--- src/rtl/seq_search_ctrl.sv ---
// Sequencer for the serial 8-bit pattern detector: loads the pattern, primes, streams bytes MSB-first.
// Optional SEQ_CTRL_TIMEOUT_EN enables the MAX_BITS search limit and the timeout result.
module seq_search_ctrl #(
    parameter int unsigned MAX_BITS = 1024,
    parameter int unsigned CNT_W    = 16,
    parameter int unsigned DET_LAT  = 1
) (
    input  logic             clk,
    input  logic             rst_n,
    input  logic             cfg_valid,
    input  logic [7:0]       cfg_pattern,
    output logic             cfg_ready,
    input  logic             cmd_start,
    output logic             busy,
    input  logic             data_valid,
    input  logic [7:0]       data_byte,
    output logic             data_ready,
    output logic             det_set,
    output logic [7:0]       det_word,
    output logic             det_start,
    output logic             det_bit,
    input  logic             det_found,
    output logic             done,
    output logic             hit,
    output logic             timeout,
    output logic             underrun,
    output logic [CNT_W-1:0] match_end
);

    typedef enum logic [2:0] {S_IDLE, S_PRIME, S_ARM, S_FEED, S_DRAIN} state_e;

    localparam logic [CNT_W-1:0] LAT_C = CNT_W'(DET_LAT);
`ifdef SEQ_CTRL_TIMEOUT_EN
    localparam logic [CNT_W-1:0] MAX_C = CNT_W'(MAX_BITS);
`endif

    state_e           state_q, state_d;
    logic [7:0]       det_word_q, det_word_d;
    logic             det_set_q, det_set_d;
    logic [7:0]       hold_q, hold_d;
    logic             hold_full_q, hold_full_d;
    logic [7:0]       shreg_q, shreg_d;
    logic [CNT_W-1:0] bit_cnt_q, bit_cnt_d;
    logic [CNT_W-1:0] limit_q, limit_d;
    logic [CNT_W-1:0] drain_q, drain_d;
    logic             pend_to_q, pend_to_d;
    logic             pend_ur_q, pend_ur_d;
    logic             done_q, done_d;
    logic             hit_q, hit_d;
    logic             timeout_q, timeout_d;
    logic             underrun_q, underrun_d;
    logic [CNT_W-1:0] match_end_q, match_end_d;

    logic             accept;
    logic [CNT_W-1:0] cnt_inc;
    logic [CNT_W-1:0] m;

    assign cfg_ready  = (state_q == S_IDLE);
    assign busy       = (state_q != S_IDLE);
    assign data_ready = !hold_full_q && ((state_q == S_PRIME) || (state_q == S_FEED));
    assign accept     = data_valid && data_ready;
    assign det_start  = (state_q == S_ARM);
    assign det_bit    = (state_q == S_FEED) ? shreg_q[7] : 1'b0;
    assign det_set    = det_set_q;
    assign det_word   = det_word_q;
    assign done       = done_q;
    assign hit        = hit_q;
    assign timeout    = timeout_q;
    assign underrun   = underrun_q;
    assign match_end  = match_end_q;

`ifdef SEQ_CTRL_TIMEOUT_EN
    assign cnt_inc = bit_cnt_q + CNT_W'(1);
`else
    assign cnt_inc = (&bit_cnt_q) ? bit_cnt_q : bit_cnt_q + CNT_W'(1);
`endif

    // det_found reflects the bit issued DET_LAT+1 cycles earlier; m is its 1-based index
    assign m = (bit_cnt_q >= LAT_C) ? bit_cnt_q - LAT_C : '0;

    always_comb begin
        state_d     = state_q;
        det_word_d  = det_word_q;
        det_set_d   = 1'b0;
        hold_d      = hold_q;
        hold_full_d = hold_full_q;
        shreg_d     = shreg_q;
        bit_cnt_d   = bit_cnt_q;
        limit_d     = limit_q;
        drain_d     = drain_q;
        pend_to_d   = pend_to_q;
        pend_ur_d   = pend_ur_q;
        done_d      = 1'b0;
        hit_d       = hit_q;
        timeout_d   = timeout_q;
        underrun_d  = underrun_q;
        match_end_d = match_end_q;

        if (accept) begin
            hold_d      = data_byte;
            hold_full_d = 1'b1;
        end

        case (state_q)
            S_IDLE: begin
                if (cfg_valid) begin
                    det_set_d  = 1'b1;
                    det_word_d = cfg_pattern;
                end
                if (cmd_start) begin
                    hit_d       = 1'b0;
                    timeout_d   = 1'b0;
                    underrun_d  = 1'b0;
                    match_end_d = '0;
                    hold_full_d = 1'b0;
                    pend_to_d   = 1'b0;
                    pend_ur_d   = 1'b0;
                    state_d     = S_PRIME;
                end
            end
            S_PRIME: begin
                if (accept) state_d = S_ARM;
            end
            S_ARM: begin
                shreg_d     = hold_q;
                hold_full_d = 1'b0;
                bit_cnt_d   = '0;
                state_d     = S_FEED;
            end
            S_FEED: begin
                shreg_d   = {shreg_q[6:0], 1'b0};
                bit_cnt_d = cnt_inc;
                if (det_found) begin
                    hit_d       = 1'b1;
                    match_end_d = m;
                    done_d      = 1'b1;
                    state_d     = S_IDLE;
                end else begin
                    // a byte accepted during the LSB cycle is not bypassed into shreg
                    if (bit_cnt_q[2:0] == 3'd7) begin
                        if (hold_full_q) begin
                            shreg_d     = hold_q;
                            hold_full_d = 1'b0;
                        end else begin
                            limit_d   = cnt_inc;
                            pend_ur_d = 1'b1;
                            drain_d   = LAT_C;
                            state_d   = S_DRAIN;
                        end
                    end
`ifdef SEQ_CTRL_TIMEOUT_EN
                    if (cnt_inc == MAX_C) begin
                        limit_d   = MAX_C;
                        pend_to_d = 1'b1;
                        pend_ur_d = 1'b0;
                        drain_d   = LAT_C;
                        state_d   = S_DRAIN;
                    end
`endif
                end
            end
            S_DRAIN: begin
                bit_cnt_d = cnt_inc;
                if (det_found && (m <= limit_q)) begin
                    hit_d       = 1'b1;
                    match_end_d = m;
                    done_d      = 1'b1;
                    state_d     = S_IDLE;
                end else if (drain_q == '0) begin
                    timeout_d  = pend_to_q;
                    underrun_d = pend_ur_q;
                    done_d     = 1'b1;
                    state_d    = S_IDLE;
                end else begin
                    drain_d = drain_q - CNT_W'(1);
                end
            end
            default: state_d = S_IDLE;
        endcase
    end

    always_ff @(posedge clk or negedge rst_n) begin
        if (!rst_n) begin
            state_q     <= S_IDLE;
            det_word_q  <= '0;
            det_set_q   <= 1'b0;
            hold_q      <= '0;
            hold_full_q <= 1'b0;
            shreg_q     <= '0;
            bit_cnt_q   <= '0;
            limit_q     <= '0;
            drain_q     <= '0;
            pend_to_q   <= 1'b0;
            pend_ur_q   <= 1'b0;
            done_q      <= 1'b0;
            hit_q       <= 1'b0;
            timeout_q   <= 1'b0;
            underrun_q  <= 1'b0;
            match_end_q <= '0;
        end else begin
            state_q     <= state_d;
            det_word_q  <= det_word_d;
            det_set_q   <= det_set_d;
            hold_q      <= hold_d;
            hold_full_q <= hold_full_d;
            shreg_q     <= shreg_d;
            bit_cnt_q   <= bit_cnt_d;
            limit_q     <= limit_d;
            drain_q     <= drain_d;
            pend_to_q   <= pend_to_d;
            pend_ur_q   <= pend_ur_d;
            done_q      <= done_d;
            hit_q       <= hit_d;
            timeout_q   <= timeout_d;
            underrun_q  <= underrun_d;
            match_end_q <= match_end_d;
        end
    end

endmodule

--- config.mk ---
export PLATFORM = asap7
export DESIGN_NAME = seq_search_ctrl
export DESIGN_NICKNAME = d
export VERILOG_FILES = /design/src/rtl/seq_search_ctrl.sv
export SDC_FILE = /design/constraint.sdc
export NUM_CORES = 1
export LEC_CHECK = 0
export ABC_AREA = 1
export CAP_MARGIN = 20
export CORE_MARGIN = 1
export CORE_UTILIZATION = 30
export CORNER = WC
export CTS_BUF_LIST = BUFx16f_ASAP7_75t_R
export DETAILED_ROUTE_END_ITERATION = 12
export DONT_BUFFER_PORTS = 1
export GPL_TIMING_DRIVEN = 0
export PLACE_DENSITY = 0.5
export SETUP_SLACK_MARGIN = 5.0
export SYNTH_ARGS = -nofsm -noshare
export SYNTH_HDL_FRONTEND = slang
export SYNTH_SLANG_ARGS = --single-unit
--- constraint.sdc ---
# times in ps, capacitances in fF
create_clock -name clk -period 1932 [get_ports clk]
set_input_delay 193.2 -clock clk [delete_from_list [all_inputs] [get_ports clk]]
set_output_delay 193.2 -clock clk [all_outputs]
set_load 0.5 [all_outputs]
### Word-level counts from Yosys, hierarchy flattened

Index checks and enable logic that the tools add are counted.
Widths: inputs -> output; s select.

* flip-flop bits (word level): 98
* output and inout bits: 34
* logic and storage cells: 115

* add/subtract/negate cells: 3
* magnitude comparators: 2
* eq/ne operators: 18
* mux-type cells: 52
* bitwise operators: 2
* reduce and logical (&&, ||, !) cells: 23

Operator list (number)
* $mux 16: 10
* $pmux 16 s2: 2
* $pmux 16 s3: 1
* $sub 16x1->16 const B: 2
* $mux 8: 3
* $mux 1: 21
* $mux 3: 7
* $add 16x1->16 const B: 1
* $ge 16x1->1 const B: 1
* $le 16x16->1: 1
* $logic_not 16->1: 1
* $ne 2x2->1 const B: 8
* $pmux 8 s2: 1
* $reduce_and 16->1: 1
* $pmux 3 s5: 1
* $reduce_and 4->1: 3
* $reduce_and 5->1: 2
* $reduce_bool 2->1: 5
* $pmux 1 s2: 4
* $eq 3x2->1 const B: 2
* $eq 3x3->1 const B: 2
* $ne 3x3->1 const B: 2
* $pmux 1 s3: 2
* $reduce_and 6->1: 1
* other kinds (11): 16

### Longest topological paths before layout

Gate-level depths: netlist of run 1.

* depth after elaboration: 9
* gate-level depth with buffers: 21
* depth with buffers taken out: 19

### Least setup slack after synthesis of run 1

Ideal clock, no wire load.

* kind: flip-flop to flip-flop
* start point: register bit_cnt_q[0]
* end point: register hit_q (netlist: hit)
* library setup time: 37.1 ps
* data arrival time: 734.5 ps
* required time: 1894.9 ps
* path slack: 1160.4 ps
* stages on the path, launching flop included: 18
* path through: DFFASRHQNx1 > NAND2x2 > NOR2x2 > NAND2x2 > NOR2x2 > NAND2x1 > OAI21x1 > XOR2x2 > NOR2x1 > NAND2x1 > NOR2x1 > NAND2x2 > OAI21x1 > NAND3x1 > AOI21x1 > BUFx3 > INVx1 > AOI21x1

* longest elaborated chain between the ends: 6
* elaborated cells between the ends (all ways): 7
* those cells by class: 1 x add/sub; 2 x order compare; 1 x eq/ne; 1 x mux; 2 x reduce/logical

Ends and longest elaborated chain
* start: declaration: line 43 `logic [CNT_W-1:0] bit_cnt_q, bit_cnt_d;`
* start signal: assignment: line 207 `bit_cnt_q <= bit_cnt_d;`
* $sub 16x1->16 or $ge 16x1->1 (tied branches): line 79 `assign m = (bit_cnt_q >= LAT_C) ? bit_cnt_q - LAT_C : '0;`
* $mux 16 (*): line 79
* $le 16x16->1 (*): line 164 `if (det_found && (m <= limit_q)) begin`
* $logic_and 1x1->1 (*): line 164
* $ne 2x2->1 (no source line) (*)
* $reduce_and 4->1 (no source line) (*)
* end signal: assignment: line 213 `hit_q <= hit_d;`
* end: declaration: line 49 `logic hit_q, hit_d;`

Mark *: on every way between the ends. The rest lies on a longest branch, timed or not.
A chain may end at the register's enable or synchronous reset.

### Worst setup path in the final report of run 1

* start point: register bit_cnt_q[0]
* end point: register drain_q[10]

* longest elaborated chain between the ends: 6
* elaborated cells between the ends (all ways): 9
* those cells by class: 1 x add/sub; 2 x order compare; 3 x eq/ne; 1 x mux; 2 x reduce/logical

Ends and longest elaborated chain
* $sub 16x1->16 or $ge 16x1->1 (tied branches): line 79
* $mux 16: line 79
* $le 16x16->1: line 164
* $logic_and 1x1->1: line 164
* $ne 2x2->1 (no source line)
* $reduce_and 6->1 (no source line) (*)
* end signal: assignment: line 209 `drain_q <= drain_d;`
* end: declaration: line 45 `logic [CNT_W-1:0] drain_q, drain_d;`

Marked as above.

==> results of run 1 <==
[layer usage]
layer | GRT usage, % | share of wire [%] | routed length [µm] | vias to the layer above
M1 | - | - | - | 2544
M2 | 14.4 | 43 | 830 | 3525
M3 | 11.6 | 48 | 915 | 200
M4 | 1.44 | 5.4 | 104 | 51
M5 | 1.84 | 3.3 | 63 | 0
M6 | 0 | 0 | 0 | 0
M7 | 0 | 0 | 0 | -
[cell usage after synthesis]
cell	instances
AO221x1	7
AOI22x1	2
OA21x2	16
NOR2x2	6
AO32x1	6
AO21x1	46
AND4x1	3
TIEHIx1	1
BUFx3	4
XNOR2x2	2
INVx2	2
NAND3x1	25
NAND2x1	83
BUFx6f	1
DFFASRHQNx1	97
AND2x2	26
AND3x1	47
NAND2x2	17
MAJx2	3
TIELOx1	1
INVx1	127
AOI21x1	32
NOR2x1	70
OAI22x1	9
OR3x1	8
INVx5	1
BUFx4f	1
OAI21x1	63
XOR2x2	20
BUFx2	26
BUFx12f	1
NOR3x1	6
[sequential cells by signal, indices dropped and copies added (netlist names), 3 cells and up]
name,cells
match_end,16
shreg_q,8
det_word,8
drain_q,16
limit_q,16
hold_q,8
state_q,3
bit_cnt_q,16
[layout make-up]
cell class / instances / area, µm² / area share, %
multi-input cells: 497 / 53.1 / 48.3
flip-flops and latches: 97 / 36.8 / 33.4
inverters: 130 / 5.77 / 5.25
tie cells: 98 / 4.29 / 3.90
well taps: 132 / 3.85 / 3.50
clock buffers: 9 / 2.89 / 2.62
plain buffers: 33 / 2.77 / 2.52
clock inverters: 7 / 0.583 / 0.530
[logic make-up after synthesis]
logic type      count (synthesis)  synth area share, %
simple gates                  291                 29.5
compound gates                181                 20.4
buf+inv                       163                 8.68
flops                          97                 37.3
xor+xnor                       22                 3.58
fa+ha+maj                       3                0.400
other cells                     2               0.0888
[placed cells by master (no fill, tap or decap), drive strengths merged, types with 7 or more instances in the layout]
cell,netlist,routed
AND2,26,26
AND3,47,47
AO21,46,46
AO221,7,7
AOI21,32,32
BUF,33,42
DFFASRHQN,97,97
INV,130,137
NAND2,100,100
NAND3,25,25
NOR2,76,76
OA21,16,16
OAI21,63,63
OAI22,9,9
OR3,8,8
TIEHI,1,97
XOR2,20,20
[power groups by stage]
stage	Sequential (mW)	Clock (mW)	Combinational [mW]
6_report	0.0520	0.0463	0.110
5_1_grt	0.0526	0.0489	0.119
4_1_cts	0.0521	0.0473	0.112
3_5_place_dp	0.0528	0	0.112
2_1_floorplan	0.0523	0	0.0993
3_3_place_gp	0.0528	0	0.112
[worst max path at each step]
| stage | end | cells after the start |
|---|---|---|
| 2_1_floorplan | hit | 17 |
| 3_3_place_gp | match_end[11] | 16 |
| 3_5_place_dp | drain_q[6] | 18 |
| 4_1_cts | match_end[11] | 16 |
| 5_1_grt | match_end[11] | 16 |
| 6_report | drain_q[10] | 18 |
==> flow_summary.ini, run 1 <==
[run_status]
outcome = completed

[route]
drt_wl_total_um = 1910
drt-wirelength-per-cell_um = 1.91
postRouteAntennaNets = 0
drc = 0
via_count = 6320
drtPass1Iterations = 4
drt_iter0_drc = 116
via_per_inst = 6.30

[sta]
slew-limit-headroom_pct = 40.4
period_share_pct = 44.4
worst_pin_slew_ps = 191
drv_slew = 0
finClkSkew_ps = 6.56
whs_ps = 83.6
setup-violations-final = 0
rsz0062_at_grt = false
period_needed_ps = 859
tns_ps = 0
fin_ws_ps = 1073
hold_viol = 0
max_freq_mhz = 1160

[critical_path]
cp_slowest_stage_delay_ps = 127
crit_family = simple AND/OR/NAND/NOR gates
crit_path_start = bit_cnt_q[0]
path_cells = NAND2x2 -> NOR2x2 -> AND2x2 -> NAND2x2 -> OAI21x1 -> XOR2x2 -> NAND2x2 -> INVx2 -> NAND2x1 -> NOR2x1 -> NAND2x2 -> OAI21x1 -> NAND2x2 -> NAND2x2 -> NAND2x2 -> INVx5 -> BUFx12f -> OAI21x1
reg2reg_to = drain_q[10]
crit_buf_inv = 3
ff2ff_path_depth = 18
r2r_start = bit_cnt_q[0]
path_max_fanout = 10
critPathMostFrequentCell = NAND2x2
worst_ep_arrival_time_ps = 893
critPathKind = reg -> reg
start_kind = register
required_ps = 1967
crit_slowest_cell = DFFASRHQNx1
cp-end-kind = register
rrSetupSlack_ps = 1073

[floorplanning]
floorplan.initialDensity_pct = 30.6
core_area_um2 = 322
die_y_um = 20.1
ios = 56
die-area_um2 = 405
std_cell_rows = 66
die_w_um = 20.1

[hold_path]
hold_path_end = drain_q[14]
min_path_cells = 1
min_from = drain_q[14]
hold_class = reg -> reg

[pwr]
p_leak_nw = 1130
power_switching_uw = 92.8
cellPowerDensity_nw_per_um2 = 1900
power.share.sequential_pct = 24.9
vdd_drop_max_uv = 568
clkPwrFrac_pct = 22.2
internal_power_uw = 115
comb_power_share_pct = 52.9
p_sw_share_pct = 44.4
p_total_uw = 209

[synthesis]
synth_area_per_cell_um2 = 0.130
synth_top_cell_by_area = DFFASRHQNx1
syn-cell-area_um2 = 98.5
ys_seq_elements = 97
ys_warn_count = 1
synth_top_area_share_pct = 37.3
ys_seq_area_share_pct = 37.3
yosys-top-cells-area = DFFASRHQNx1 37%, OAI21x1 7.5%, NAND2x1 7.4%
syn_inst = 759
ys_types = 32

[placement]
placedCellCount = 987
place_congestion = 0.550
hpwl_um = 1480
post-place-ws_ps = 1067
dpl_cell_area_um2 = 107
port_buffers = 0

[clock_network]
clock_sinks = 97
clk_latency_ps = 70
cts_buffers = 9
cts_buffer_depth = 2
cts_resized = 0
postCtsSetupBuffers = 0
cts_hold_buf = 0
htree_levels = 3
cts-root-buf = BUFx16f
clk_pin_slew_worst_paths_ps = 20
cts_tree = done

[global_route]
grt_pass1_wl_um = 3090
track_usage_pct = 6.00
gr-total-overflow = 0
grt_pass1_vias = 5984
grt_max_degree = 98

[finish]
antennaDiodeCount = 0
finalNonFillerCells = 1003
fin_nets = 888
fillers = 1677
final_cell_area_um2 = 110
final_layout_size_suffix_gt1_share_pct = 16.1
area_growth_pct = 11.7
fin_util_pct = 34.1

[run]
max_cap_violations = 0
(Power assumes the default switching activity.)
==> run 2, diff against run 1 <==
Clock period 1932 ps to 842 ps, I/O delays scaled along.
==> run 2 against run 1 <==
Against the previous run: die area unchanged; cell count increased by 2.3%; hold slack got worse by 68 ps; worst setup slack got worse by 1000 ps; core utilization increased by 0.56 points; first-iteration DRC count increased by 7.8%; clock skew about the same; largest power group unchanged.
==> flow_summary.ini, run 2 (synthesis gave the netlist of run 1 again) <==
[clock_network]
clk_pin_slew_worst_paths_ps = 20
cts-root-buf = BUFx16f
cts_tree = done
clock_sinks = 97
htree_levels = 3
cts_buffers = 9
clk_latency_ps = 70
cts_buffer_depth = 2

[placement]
hpwl_um = 1480
port_buffers = 0
dpl_cell_area_um2 = 107
place_congestion = 0.550
post-place-ws_ps = -23.4

[sta]
rsz0062_at_grt = false
max_freq_mhz = 1250
tns_ps = 0
slew-limit-headroom_pct = 31.5
setup-violations-final = 0
fin_ws_ps = 39.9
hold_viol = 0
worst_pin_slew_ps = 219
period_needed_ps = 802
finClkSkew_ps = 6.55
whs_ps = 16.1
period_share_pct = 95.3
drv_slew = 0

[critical_path]
start_kind = register
required_ps = 879
worst_ep_arrival_time_ps = 839
critPathKind = reg -> reg
path_max_fanout = 10
cp-end-kind = register

[finish]
fin_nets = 911
antennaDiodeCount = 0
final_common_cell = INVx1
most-common-layout-cells = 129 x INVx1, 97 x DFFASRHQNx1, 97 x TIEHIx1
final_layout_size_suffix_gt1_share_pct = 18.2
area_growth_pct = 13.5
final_cell_area_um2 = 112
multi_input_area_um2 = 53.1
seqCellArea_um2 = 36.8
fillers = 1697

[pwr]
clkPwrFrac_pct = 21.7
internal_power_uw = 271
power.share.sequential_pct = 24.2
cellPowerDensity_nw_per_um2 = 4380
p_sw_share_pct = 44.4
p_total_uw = 489
power_switching_uw = 217
vdd_drop_max_uv = 1350
p_leak_nw = 1160
comb_power_share_pct = 54.1

[run_status]
outcome = completed

[route]
dr_wl_m4_um = 103
drtPass1Iterations = 4
drt_iter0_drc = 125
drc = 0
via_per_inst = 6.25
drt_wl_total_um = 1930
drt-wirelength-per-cell_um = 1.88
wl_m3_um = 924
postRouteAntennaNets = 0
via_count = 6408
wl_m2_um = 836

[floorplanning]
core_area_um2 = 322
die_w_um = 20.1
ios = 56
floorplan.initialDensity_pct = 30.6
std_cell_rows = 66
die-area_um2 = 405
die_y_um = 20.1

[hold_path]
hold_class = in -> reg

[run]
max_cap_violations = 0

[global_route]
grt_pass1_wl_um = 3100
grt_pass1_vias = 6021
track_usage_pct = 6.02
grt_max_degree = 98
gr-total-overflow = 0
run 2: cell count changes in the layout (fill, tap and decap cells not counted):
cell / before / now
BUFx8: 0 / 1
BUFx2: 26 / 47
BUFx3: 4 / 5
run 2: path summary, 6_finish.rpt:
path                       cells after the start    startpoint           end  slack (ps)
setup / recovery                              20  bit_cnt_q[3]    drain_q[6]          40
hold / removal                                 1     cfg_valid       det_set          16
setup reg to reg                              20  bit_cnt_q[3]    drain_q[6]          40
hold reg to reg                                1   drain_q[14]   drain_q[14]          83
max in group asynchronous                      1         rst_n    state_q[0]         729
min in group asynchronous                      1         rst_n  bit_cnt_q[7]          45
run 2: power by group through the flow:
stage	Sequential [mW]	Clock, mW	Combinational (mW)
finish	0.119	0.106	0.265
global route	0.120	0.112	0.284
CTS	0.119	0.108	0.261
detailed placement	0.121	0	0.256
global placement	0.121	0	0.256
floorplan	0.120	0	0.227
run 2: per-stage QoR:
step | std cells | utilization, %
floorplan | 855 | -
global placement | 987 | 33.0
detailed placement | 987 | 33.0
CTS | 1009 | 34.3
global route | 1026 | 34.7
finish | 1026 | 34.7
run 2: area by class of cell:
class | count | area share, %
clock buffers | 9 | 2.58
clock inverters | 7 | 0.522
plain buffers | 33 | 2.48
repair buffers | 23 | 1.60
inverters | 130 | 5.16
well taps | 132 | 3.44
tie cells | 98 | 3.83
multi-input cells | 497 | 47.5
flip-flops and latches | 97 | 32.9
run 2: what timing repair did:
action | in CTS | in global routing
hold endpoints to repair | 97 | 0
endpoints found under the setup margin | 21 | 22
setup buffers | 5 | 17
pin swaps | 1 | 6
hold buffers | 1 | 0
run 2: per-layer routing:
layer | vias to the layer above | global-route usage, % | share of wire (%)
M7 | - | 0 | 0
M6 | 0 | 0 | 0
M5 | 0 | 1.84 | 3.3
M4 | 49 | 1.41 | 5.3
M3 | 206 | 11.7 | 48
M2 | 3563 | 14.5 | 43
M1 | 2590 | - | -
run 2: critical path: stages (launching register included):
cell         delay (ps)
DFFASRHQNx1         123
NAND2x2              41
NOR2x2               38
NAND2x2              39
BUFx2                41
XOR2x2               45
AND2x2               36
NOR2x1               19
NOR2x1               20
NAND2x1              30
INVx1                20
NAND2x1              22
NOR2x1               33
NAND2x2              27
OAI21x1              33
NAND2x2              29
NAND2x2              42
NAND2x2              43
INVx5                26
BUFx12f              35
OAI21x1              20
==> run 3, diff against run 2 <==
Settings changed: ABC_AREA 1 to default, SKIP_CTS_REPAIR_TIMING from default to 1.
==> run 3 against run 2 <==
Against the previous run: flip-flop and latch count did not move; die area fell by 7.0%; global-route usage rose by 0.42 points; highest routed layer unchanged; combinational power fell by 15%; non-clock buffer count fell by 1.
==> flow_summary.ini, run 3 <==
[synthesis]
synth_top_area_share_pct = 40.5
ys_seq_elements = 97
ys.flop_type = DFFASRHQNx1
ys_seq_area_share_pct = 40.5
synth_top_cell_by_area = DFFASRHQNx1
ys_top_cells_by_count = 97 x DFFASRHQNx1, 81 x INVx1, 65 x AO21x1, 47 x OA21x2, 39 x BUFx2
yosys-top-cells-area = DFFASRHQNx1 40%, AO21x1 6.3%, OA21x2 5.3%
syn_inst = 663
synthArstFlopShare_pct = 100
synth_area_per_cell_um2 = 0.137
yosysMostFrequentCell = DFFASRHQNx1
syn-cell-area_um2 = 90.8
ys_types = 41
ys_warn_count = 1

[pwr]
power_switching_uw = 183
p_leak_nw = 1120
p_sw_share_pct = 37.7
vdd_drop_max_uv = 1480
internal_power_uw = 301
comb_power_share_pct = 46.7
clkPwrFrac_pct = 21.8
cellPowerDensity_nw_per_um2 = 4720
power.share.sequential_pct = 31.5

[critical_path]
path_max_fanout = 10
cp-end-kind = register
critPathKind = reg -> reg
worst_ep_arrival_time_ps = 846
crit_path_start = bit_cnt_q[6]
rrSetupSlack_ps = 34
r2r_start = bit_cnt_q[6]
start_kind = register
required_ps = 879

[route]
via_count = 6316
drt_iter0_drc = 150
postRouteAntennaNets = 0
drtPass1Iterations = 6
via_per_inst = 6.96
drt-wirelength-per-cell_um = 2.18
drt_wl_total_um = 1970
drc = 0

[sta]
slew-limit-headroom_pct = 36.2
drv_slew = 0
max_freq_mhz = 1240
rsz0062_at_grt = false
finClkSkew_ps = 6.24
worst_pin_slew_ps = 204
period_share_pct = 96.0
whs_ps = 20.4
fin_ws_ps = 33.7
tns_ps = 0
setup-violations-final = 0
period_needed_ps = 808
hold_viol = 0

[floorplanning]
core_area_um2 = 300
ios = 56
die_w_um = 19.4
std_cell_rows = 64
die_y_um = 19.4
floorplan.initialDensity_pct = 30.3
die-area_um2 = 376

[placement]
dpl_cell_area_um2 = 98.8
port_buffers = 0
post-place-ws_ps = 14.2
hpwl_um = 1410
place_congestion = 0.540

[clock_network]
clk_latency_ps = 69
cts_buffers = 9
clk_pin_slew_worst_paths_ps = 19
cts_buffer_depth = 2
htree_levels = 3
cts-root-buf = BUFx16f
cts_tree = done
clock_sinks = 97

[finish]
final_layout_size_suffix_gt1_share_pct = 25.9
fin_nets = 796
area_growth_pct = 13.0
antennaDiodeCount = 0
most-common-layout-cells = 97 x DFFASRHQNx1, 97 x TIEHIx1, 82 x INVx1
final_cell_area_um2 = 103

[global_route]
grt_pass1_wl_um = 3100
grt_max_degree = 98
gr-total-overflow = 0
grt_pass1_vias = 5704
track_usage_pct = 6.44

[hold_path]
hold_class = in -> reg
min_from = cfg_pattern[6]

[run]
max_cap_violations = 0

[run_status]
outcome = completed
-- run 3: cell count changes after synthesis, moves of 20 or more --
cell / before / now
NOR2x1: 70 / 35
NAND3x1: 25 / 5
OA21x2: 16 / 47
INVx1: 127 / 81
OAI21x1: 63 / 30
NAND2x1: 83 / 37
AOI21x1: 32 / 12
-- run 3: cell type report --
type,instances,area (µm²)
fill,1474,197
tap,128,3.73
multi-input combinational,432,45.7
inverter,81,3.54
tie,98,4.29
sequential,97,36.8
timing repair buffer,4,0.394
clock inverter,7,0.569
clock buffer,9,2.89
buffer,51,4.78
-- run 3: final timing paths --
kind | depth (start not counted) | to
min in group asynchronous | 1 | match_end[14]
hold / removal | 1 | det_word[6]
setup / recovery | 15 | drain_q[5]
hold reg to reg | 1 | drain_q[15]
setup reg to reg | 15 | drain_q[5]
max in group asynchronous | 1 | drain_q[11]
-- run 3: kinds of logic (layout without fill, tap and decap cells) --
| kind of cell | Yosys count | after routing | synth area share [%] |
|---|---|---|---|
| AO/OA/AOI/OAI | 211 | 211 | 26.2 |
| AND/OR/NAND/NOR | 205 | 205 | 21.3 |
| buffers and inverters | 132 | 152 | 9.15 |
| flip-flops | 97 | 97 | 40.5 |
| XOR/XNOR | 15 | 15 | 2.65 |
| other | 2 | 98 | 0.0963 |
| adder cells (fa/ha/maj) | 1 | 1 | 0.144 |
-- run 3: per-layer routing --
| metal | share of wire (%) | vias up | track usage [%] | routed length, µm |
|---|---|---|---|---|
| M1 | - | 2405 | - | - |
| M2 | 43 | 3628 | 16.2 | 852 |
| M3 | 47 | 248 | 12.0 | 927 |
| M4 | 7.7 | 35 | 2.06 | 152 |
| M5 | 2.0 | 0 | 1.19 | 40 |
| M6 | 0 | 0 | 0 | 0 |
| M7 | 0 | - | 0 | 0 |
-- run 3: power groups by stage --
stage	Combinational [mW]	Clock, mW	Sequential, mW
CTS	0.227	0.108	0.153
finish	0.226	0.106	0.153
floorplan	0.199	0	0.152
global placement	0.226	0	0.155
detailed placement	0.226	0	0.155
global route	0.241	0.111	0.155
-- run 3: critical path, cell delays in order, from the launching register on --
cell and delay, ps:
DFFASRHQNx1 109, AND3x1 50, BUFx3 44, BUFx2 64
AND4x1 58, AOI211x1 29, XOR2x2 67, AND4x1 57
AND4x1 72, NAND2x1 24, OA211x2 58, BUFx6f 34
BUFx12f 30, OAI21x1 11, AO32x1 41, BUFx2 27
-- run 3: stage by stage --
step / cells / util [%] / power (mW)
5_1_grt: 907 / 34.3 / 0.507
2_1_floorplan: 759 / - / 0.351
3_3_place_gp: 887 / 33.0 / 0.380
6_report: 907 / 34.3 / 0.485
4_1_cts: 903 / 34.1 / 0.487
3_5_place_dp: 887 / 33.0 / 0.381
